## src/rtl/nco_if.sv

```systemverilog
// nco_if: control, bit-stream handshake and sample output bundle for nco_modulator.
//   enable     run request
//   mode       00 FSK, 01 ASK, 10 BPSK, 11 QPSK
//   freq_sel   carrier select
//   s_valid / s_data / s_ready   one data bit per accepted handshake
//   out_sample / out_valid       signed modulated sample stream
//   sym_strobe / underrun        symbol-boundary pulses
// slave = modulator side, master = driver side.
interface nco_if #(
  parameter int unsigned DATA_W = 16
);
  logic                     enable;
  logic [1:0]               mode;
  logic [1:0]               freq_sel;
  logic                     s_valid;
  logic                     s_data;
  logic                     s_ready;
  logic signed [DATA_W-1:0] out_sample;
  logic                     out_valid;
  logic                     sym_strobe;
  logic                     underrun;

  modport slave (
    input  enable, mode, freq_sel, s_valid, s_data,
    output s_ready, out_sample, out_valid, sym_strobe, underrun
  );

  modport master (
    output enable, mode, freq_sel, s_valid, s_data,
    input  s_ready, out_sample, out_valid, sym_strobe, underrun
  );
endinterface

```

## src/rtl/nco_modulator.sv

```systemverilog
// nco_modulator: phase-continuous NCO driving FSK / ASK / BPSK / QPSK symbols.
// Bits are collected into a next-symbol buffer; at each symbol boundary the
// buffer becomes the current symbol, which selects the tuning word, phase
// offset and amplitude gating for SYM_LEN cycles.
// Ports:
//   clk    rising-edge clock
//   rst_n  asynchronous active-low reset
//   bus    nco_if slave modport (control, bit handshake, sample output)
module nco_modulator #(
  parameter int unsigned DATA_W  = 16,
  parameter int unsigned PHASE_W = 16,
  parameter int unsigned LUT_AW  = 8,
  parameter int unsigned SYM_LEN = 64,
  parameter int unsigned FTW0    = 1024,
  parameter int unsigned FTW1    = 2048,
  parameter int unsigned FTW2    = 4096,
  parameter int unsigned FTW3    = 8192
) (
  input  logic  clk,
  input  logic  rst_n,
  nco_if.slave  bus
);

  localparam int unsigned LUT_N = 1 << LUT_AW;
  localparam int unsigned CNT_W = (SYM_LEN > 1) ? $clog2(SYM_LEN) : 1;
  localparam real         PI    = 3.14159265358979323846;

  localparam logic [1:0] M_FSK  = 2'd0;
  localparam logic [1:0] M_ASK  = 2'd1;
  localparam logic [1:0] M_BPSK = 2'd2;
  localparam logic [1:0] M_QPSK = 2'd3;

  typedef enum logic [1:0] {IDLE, FILL, RUN} state_t;

  typedef struct packed {
    logic [1:0] mode;
    logic [1:0] fsel;
    logic [1:0] bits;   // QPSK: [1] = first accepted bit; others use [0]
  } sym_t;

  state_t                   state_q, state_d;
  sym_t                     nxt_q, cur_q;
  logic [1:0]               nxt_cnt_q;
  logic                     nxt_full_q;
  logic                     cur_silent_q;
  logic [PHASE_W-1:0]       acc_q;
  logic [CNT_W-1:0]         cnt_q;
  logic                     strobe_q, underrun_q;
  logic [LUT_AW-1:0]        p1_addr_q;
  logic                     p1_zero_q, p1_valid_q;
  logic signed [DATA_W-1:0] out_sample_q;
  logic                     out_valid_q;

  logic                     s_ready_c, accept_c, boundary_c, start_c, wrap_c;
  logic [1:0]               mode_eff_c, need_c, nxt_cnt_inc_c;
  logic [PHASE_W-1:0]       ftw_base_c, ftw_c, off_c, phase_c;
  logic [2:0]               oct_c;
  logic                     zero_c;

  // Quarter-wave symmetry is not exploited: a full-wave table keeps addressing trivial.
  function automatic logic signed [DATA_W-1:0] sine_entry(input int k);
    real amp, v;
    amp = (2.0 ** (DATA_W - 1)) - 1.0;
    v   = amp * $sin(2.0 * PI * real'(k) / real'(LUT_N));
    v   = (v >= 0.0) ? $floor(v + 0.5) : -$floor(-v + 0.5);
    return DATA_W'($rtoi(v));
  endfunction

  logic signed [DATA_W-1:0] lut [LUT_N];

  for (genvar k = 0; k < LUT_N; k++) begin : g_lut
    assign lut[k] = sine_entry(k);
  end

  assign s_ready_c  = (state_q != IDLE) && !nxt_full_q;
  assign accept_c   = bus.s_valid && s_ready_c;
  assign wrap_c     = (state_q == RUN) && (cnt_q == CNT_W'(SYM_LEN - 1));
  assign start_c    = (state_q == FILL) && nxt_full_q;

  // Mode of the symbol being collected: live input on its first bit, captured after.
  assign mode_eff_c    = (nxt_cnt_q == 2'd0) ? bus.mode : nxt_q.mode;
  assign need_c        = (mode_eff_c == M_QPSK) ? 2'd2 : 2'd1;
  assign nxt_cnt_inc_c = nxt_cnt_q + 2'd1;

  // State register.
  always_ff @(posedge clk or negedge rst_n) begin
    if (!rst_n) state_q <= IDLE;
    else        state_q <= state_d;
  end

  // Next state and symbol-boundary decode; a running symbol always completes.
  always_comb begin
    state_d    = state_q;
    boundary_c = 1'b0;
    case (state_q)
      IDLE: if (bus.enable) state_d = FILL;
      FILL: if (nxt_full_q) begin
        state_d    = RUN;
        boundary_c = 1'b1;
      end
      RUN: if (wrap_c) begin
        if (!bus.enable) state_d = IDLE;
        else             boundary_c = 1'b1;
      end
      default: state_d = IDLE;
    endcase
  end

  // Next-symbol buffer and current symbol; an underrun keeps partial bits.
  always_ff @(posedge clk or negedge rst_n) begin
    if (!rst_n) begin
      nxt_q        <= '0;
      nxt_cnt_q    <= '0;
      nxt_full_q   <= 1'b0;
      cur_q        <= '0;
      cur_silent_q <= 1'b0;
    end else if (boundary_c && nxt_full_q) begin
      cur_q        <= nxt_q;
      cur_silent_q <= 1'b0;
      nxt_cnt_q    <= '0;
      nxt_full_q   <= 1'b0;
    end else begin
      if (boundary_c) cur_silent_q <= 1'b1;
      if (accept_c) begin
        if (nxt_cnt_q == 2'd0) begin
          nxt_q.mode <= bus.mode;
          nxt_q.fsel <= bus.freq_sel;
          nxt_q.bits <= {1'b0, bus.s_data};
        end else begin
          nxt_q.bits <= {nxt_q.bits[0], bus.s_data};
        end
        nxt_cnt_q <= nxt_cnt_inc_c;
        if (nxt_cnt_inc_c == need_c) nxt_full_q <= 1'b1;
      end
    end
  end

  // Tuning word, phase offset (in eighths of a turn) and gating of the current symbol.
  // A silent symbol keeps the previous tuning word so the phase keeps advancing.
  always_comb begin
    ftw_base_c = PHASE_W'(FTW0);
    case (cur_q.fsel)
      2'd0:    ftw_base_c = PHASE_W'(FTW0);
      2'd1:    ftw_base_c = PHASE_W'(FTW1);
      2'd2:    ftw_base_c = PHASE_W'(FTW2);
      default: ftw_base_c = PHASE_W'(FTW3);
    endcase
    ftw_c = ftw_base_c;
    if (cur_q.mode == M_FSK && cur_q.bits[0]) ftw_c = ftw_base_c << 1;

    oct_c = 3'd0;
    case (cur_q.mode)
      M_BPSK: oct_c = cur_q.bits[0] ? 3'd0 : 3'd4;
      M_QPSK: begin
        case (cur_q.bits)
          2'b00:   oct_c = 3'd1;
          2'b01:   oct_c = 3'd3;
          2'b11:   oct_c = 3'd5;
          default: oct_c = 3'd7;
        endcase
      end
      default: oct_c = 3'd0;
    endcase

    zero_c = cur_silent_q || (cur_q.mode == M_ASK && !cur_q.bits[0]);
  end

  assign off_c   = {oct_c, {(PHASE_W - 3){1'b0}}};
  assign phase_c = acc_q + off_c;

  // Phase accumulator and symbol counter; phase is continuous across boundaries.
  always_ff @(posedge clk or negedge rst_n) begin
    if (!rst_n) begin
      acc_q <= '0;
      cnt_q <= '0;
    end else if (start_c) begin
      acc_q <= '0;
      cnt_q <= '0;
    end else if (state_q == RUN) begin
      acc_q <= acc_q + ftw_c;
      cnt_q <= wrap_c ? '0 : cnt_q + CNT_W'(1);
    end
  end

  // Boundary pulses, aligned with the first cycle of the new symbol.
  always_ff @(posedge clk or negedge rst_n) begin
    if (!rst_n) begin
      strobe_q   <= 1'b0;
      underrun_q <= 1'b0;
    end else begin
      strobe_q   <= boundary_c;
      underrun_q <= boundary_c && !nxt_full_q;
    end
  end

  // Two-stage sample pipeline: LUT address, then LUT read / gating.
  always_ff @(posedge clk or negedge rst_n) begin
    if (!rst_n) begin
      p1_addr_q    <= '0;
      p1_zero_q    <= 1'b0;
      p1_valid_q   <= 1'b0;
      out_sample_q <= '0;
      out_valid_q  <= 1'b0;
    end else begin
      p1_addr_q    <= LUT_AW'(phase_c >> (PHASE_W - LUT_AW));
      p1_zero_q    <= zero_c;
      p1_valid_q   <= (state_q == RUN);
      out_valid_q  <= p1_valid_q;
      out_sample_q <= (p1_valid_q && !p1_zero_q) ? lut[p1_addr_q] : '0;
    end
  end

  assign bus.s_ready    = s_ready_c;
  assign bus.out_sample = out_sample_q;
  assign bus.out_valid  = out_valid_q;
  assign bus.sym_strobe = strobe_q;
  assign bus.underrun   = underrun_q;

endmodule

```

## src/flat_wrapper.sv

```systemverilog
// flat-port wrapper written by rule: the top's interface ports become plain ports
module nco_modulator_flat 
#(
  parameter int unsigned DATA_W  = 16,
  parameter int unsigned PHASE_W = 16,
  parameter int unsigned LUT_AW  = 8,
  parameter int unsigned SYM_LEN = 64,
  parameter int unsigned FTW0    = 1024,
  parameter int unsigned FTW1    = 2048,
  parameter int unsigned FTW2    = 4096,
  parameter int unsigned FTW3    = 8192
)
  (clk, rst_n, bus_enable, bus_mode, bus_freq_sel, bus_s_valid, bus_s_data, bus_s_ready, bus_out_sample, bus_out_valid, bus_sym_strobe, bus_underrun);
  nco_if #(.DATA_W(DATA_W)) bus_i ();
  input  logic clk;
  input  logic rst_n;
  input wire logic [$bits(bus_i.enable)-1:0] bus_enable;
  input wire logic [$bits(bus_i.mode)-1:0] bus_mode;
  input wire logic [$bits(bus_i.freq_sel)-1:0] bus_freq_sel;
  input wire logic [$bits(bus_i.s_valid)-1:0] bus_s_valid;
  input wire logic [$bits(bus_i.s_data)-1:0] bus_s_data;
  output wire logic [$bits(bus_i.s_ready)-1:0] bus_s_ready;
  output wire logic [$bits(bus_i.out_sample)-1:0] bus_out_sample;
  output wire logic [$bits(bus_i.out_valid)-1:0] bus_out_valid;
  output wire logic [$bits(bus_i.sym_strobe)-1:0] bus_sym_strobe;
  output wire logic [$bits(bus_i.underrun)-1:0] bus_underrun;
  assign bus_i.enable = bus_enable;
  assign bus_i.mode = bus_mode;
  assign bus_i.freq_sel = bus_freq_sel;
  assign bus_i.s_valid = bus_s_valid;
  assign bus_i.s_data = bus_s_data;
  assign bus_s_ready = bus_i.s_ready;
  assign bus_out_sample = bus_i.out_sample;
  assign bus_out_valid = bus_i.out_valid;
  assign bus_sym_strobe = bus_i.sym_strobe;
  assign bus_underrun = bus_i.underrun;
  nco_modulator #(.DATA_W(DATA_W), .PHASE_W(PHASE_W), .LUT_AW(LUT_AW), .SYM_LEN(SYM_LEN), .FTW0(FTW0), .FTW1(FTW1), .FTW2(FTW2), .FTW3(FTW3)) u_core (.clk(clk), .rst_n(rst_n), .bus(bus_i));
endmodule
```

## config.mk

```make
export PLATFORM = asap7
export DESIGN_NAME = nco_modulator_flat
export DESIGN_NICKNAME = d
export VERILOG_FILES = /design/src/rtl/nco_if.sv /design/src/rtl/nco_modulator.sv /design/src/flat_wrapper.sv
export SDC_FILE = /design/constraint.sdc
export NUM_CORES = 1
export LEC_CHECK = 0
export ABC_AREA = 0
export CAP_MARGIN = 20
export CORE_MARGIN = 1.5
export CORE_UTILIZATION = 50
export CORNER = TC
export CTS_BUF_LIST = BUFx8_ASAP7_75t_R BUFx16f_ASAP7_75t_R
export DETAILED_ROUTE_END_ITERATION = 7
export DONT_BUFFER_PORTS = 1
export GPL_TIMING_DRIVEN = 0
export PLACE_DENSITY = 0.78
export REMOVE_ABC_BUFFERS = 1
export SLEW_MARGIN = 20
export SYNTH_ARGS = -nofsm -noshare
export SYNTH_HDL_FRONTEND = slang
export SYNTH_SLANG_ARGS = --single-unit
```

## constraint.sdc

```tcl
# times in ps, capacitances in fF
create_clock -name clk -period 278 [get_ports clk]
set_clock_uncertainty 5 [all_clocks]
set_input_delay 41.7 -clock clk [delete_from_list [all_inputs] [get_ports clk]]
set_output_delay 41.7 -clock clk [all_outputs]
set_load 0.5 [all_outputs]
```

==> results.py <==
metrics = {
    "run_status": {
        "status": "complete, but fails checks",
        "violations": "setup timing",
    },
    "worst_setup_path": {
        "reg2regPathDepth": 6,
        "crit_family": "simple AND/OR/NAND/NOR gates",
        "rrSetupSlack_ps": -12,
        "cp_max_fo": 4,
        "cp_data_required_time_ps": 307,
        "endpoint_kind": "register",
        "critPathArrivalTime_ps": 319,
        "cp-start-kind": "register",
        "cp_slowest_cell": "DFFASRHQNx1",
        "criticalPathCategory": "reg2reg",
        "critical-path-max-stage-delay_ps": 73,
        "crit_chain": "AND2x2 -> OA31x2 -> OR4x1 -> OA211x2 -> OR4x1 -> NAND3x1",
        "path_buf_inv": 0,
        "crit_top_cell": "OR4x1",
        "worst-path-stages": 6,
    },
    "cts": {
        "clock_path_buffers": 2,
        "cts_sinks": 57,
        "numCtsBuffers": 9,
        "cts_tree": "done",
        "clk_latency_ps": 54,
        "cts_root_buf": "BUFx8",
        "htree_levels": 3,
        "clkTransAtPathRegs_ps": 15,
    },
    "placed_design": {
        "routabilityCongestion": 0.559,
        "dpl_cell_area_um2": 68.0,
        "post-place-cells": 613,
        "io_buffers": 0,
        "dp_hpwl_um": 873,
        "place_ws_ps": -185,
    },
    "layout": {
        "nets": 626,
        "area_delta_synth_final_pct": 23.1,
        "nFillCells": 564,
        "final_cells": 703,
        "n_antenna_cell": 0,
        "final_util_pct": 63.5,
        "fin_area_um2": 79.8,
        "drive_above_1_share_pct": 40.9,
    },
    "drt": {
        "drtIter0Drc": 122,
        "via_count": 5280,
        "drcViolationCount": 0,
        "vias_per_cell": 7.51,
        "dr.pass1.iters": 4,
        "antenna_left": 0,
        "wl_per_cell_um": 2.13,
        "wl_mm": 1.50,
    },
    "logic_synthesis": {
        "postSynthCellCount": 506,
        "synth_common_cells": "57 x DFFASRHQNx1, 50 x AO21x1, 46 x INVx1",
        "seq_area_frac_synth_pct": 33.4,
        "yosys_most_used_dff": "DFFASRHQNx1",
        "synth_top_area_cell": "DFFASRHQNx1",
        "netlist-cell-type-count": 45,
        "synth_top_area_share_pct": 33.4,
        "ys_warn_count": 1,
        "async_flop_share_pct": 100,
        "synth_seq_cells": 57,
        "yosysMostFrequentCell": "DFFASRHQNx1",
        "synthTopCellsByArea": "DFFASRHQNx1 33%, OA21x2 6.8%, AO21x1 6.8%, NAND2x1 4.9%, AND2x2 4.7%",
        "syn_avg_cell_area_um2": 0.128,
        "syn_area_um2": 64.8,
    },
    "power_and_ir_drop": {
        "p_sw_share_pct": 42.2,
        "leakage_nw": 65.5,
        "power.internal_mw": 1.31,
        "sequentialPowerShare_pct": 19.8,
        "p_comb_share_pct": 69.7,
        "power_density_nw_per_um2": 28400,
        "power_mw": 2.26,
        "power_switching_mw": 0.955,
        "power_frac_clock_pct": 10.5,
        "ir_worst_vdd_mv": 8.46,
    },
    "worst_hold_path": {
        "min_path_type": "in2reg",
        "whs_path_depth": 2,
    },
    "sta": {
        "fin_ws_ps": -11.8,
        "slew_viol_final": 0,
        "setup_viol": 4,
        "hold_violations": 0,
        "fin_crit_ps": 290,
        "tightestPinTransition_ps": 91.1,
        "max_freq_mhz": 3450,
        "maxSlewHeadroom_pct": 71.5,
        "fin_crit_sh_pct": 104,
        "rsz0062_at_grt": "true",
    },
    "floorplan": {
        "core_um2": 126,
        "rows": 41,
        "chipWidth_um": 14.4,
        "start_util_pct": 51.6,
        "dieHeight_um": 14.4,
        "ios": 29,
        "die_area_um2": 207,
    },
    "global_routing": {
        "track_usage_pct": 8.08,
        "first_global_vias": 4621,
        "grt_first_pass_wirelength_mm": 2.23,
        "grt_overflow": 0,
        "grt_max_degree": 58,
    },
    "job": {
        "drv_cap": 0,
    },
}
## worst register-to-register path: cells and delay by family (launching register included)
kind | cells | stage delay [ps]
flip-flops | 1 | 73
AND/OR/NAND/NOR | 4 | 126
AO/OA/AOI/OAI | 2 | 66
## kinds of logic after synthesis
group	count (synthesis)	synth area share [%]
AOI/OAI and AO/OA	172	30.0
xor gates and xnor gates	13	3.24
adders and majority gates	3	0.720
buffers and inverters	94	9.05
DFF	57	33.4
other	1	0.0675
and+or+nand+nor	166	23.5
## sequential cells by signal, summed over array words and instances (netlist names)
| register | cells |
|---|---|
| u_core.acc_q | 6 |
| u_core.bus.out_sample | 16 |
| u_core.bus.out_valid | 1 |
| u_core.bus.sym_strobe | 1 |
| u_core.bus.underrun | 1 |
| u_core.cnt_q | 6 |
| u_core.cur_q | 6 |
| u_core.cur_silent_q | 1 |
| u_core.nxt_cnt_q | 2 |
| u_core.nxt_full_q | 1 |
| u_core.nxt_q | 6 |
| u_core.p1_addr_q | 6 |
| u_core.p1_valid_q | 1 |
| u_core.p1_zero_q | 1 |
| u_core.state_q | 2 |
## area by class of cell
cell class	instances	area [µm²]	share of cell area, %
multi-input combinational	354	38.3	48.0
sequential	57	21.6	27.1
timing repair buffer	85	9.61	12.0
inverter	50	2.71	3.40
tie	57	2.49	3.13
tap	82	2.39	3.00
clock buffer	10	1.75	2.19
clock inverter	6	0.700	0.878
timing repair inverter	2	0.175	0.219
## layer usage
metal | wire [µm] | part of all wire (%) | global-route usage, % | vias to the layer above
M1 | - | - | - | 1927
M2 | 488 | 33 | 18.1 | 2858
M3 | 791 | 53 | 17.0 | 437
M4 | 182 | 12 | 2.38 | 58
M5 | 32 | 2.1 | 1.76 | 0
M6 | 0 | 0 | 0 | 0
M7 | 0 | 0 | 0 | -
## stage by stage
step / hold WS, ps / TNS (ps)
floorplan: 15.5 / -2638
finish: 5.48 / -35.0
global placement: 17.3 / -3907
detailed placement: 17.5 / -2446
global route: 3.51 / -99.7
CTS: 3.71 / -33.7
## placed cells by master, fill, tap and decap left out, drive strengths merged, types with 3 or more instances in the layout
cell type / instances
OR3: 28
TIEHI: 57
AO32: 4
BUF: 95
NOR3: 3
AND2: 35
DFFASRHQN: 57
AO221: 9
NOR2: 22
OA211: 24
OAI21: 12
INV: 57
AO22: 4
OR5: 3
OA31: 3
OA21: 43
OR2: 3
OAI22: 4
AO21: 51
OR4: 8
NAND2: 37
XNOR2: 10
XOR2: 3
AOI211: 5
AOI21: 8
AND3: 17
AND4: 8
## power groups by stage
stage / clock network [mW] / logic (mW) / registers [mW]
6_report: 0.238 / 1.58 / 0.448
5_1_grt: 0.250 / 1.62 / 0.456
4_1_cts: 0.240 / 1.45 / 0.449
3_5_place_dp: 0 / 1.21 / 0.510
3_3_place_gp: 0 / 1.07 / 0.594
2_1_floorplan: 0 / 0.977 / 0.560
## repair_timing
item / 4_1_cts / 5_1_grt
endpoints found under the setup margin: 35 / 26
hold buffers: 6 / 1
pin swaps: 24 / 7
resized for setup: 34 / 26
hold endpoints to repair: 62 / 16
setup buffers: 44 / 21
cloned: 1 / 1
## worst paths after layout
kind	start	endpoint
hold reg to reg	u_core.p1_valid_q	u_core.bus.out_valid
max in group asynchronous	rst_n	u_core.bus.out_sample[10]
min in group asynchronous	rst_n	u_core.nxt_q[0]
setup reg to reg	u_core.acc_q[10]	u_core.acc_q[14]
hold / removal	bus_s_valid	u_core.nxt_q[1]
setup / recovery	u_core.acc_q[10]	u_core.acc_q[14]
No activity file was read; power rests on OpenSTA's default activity.
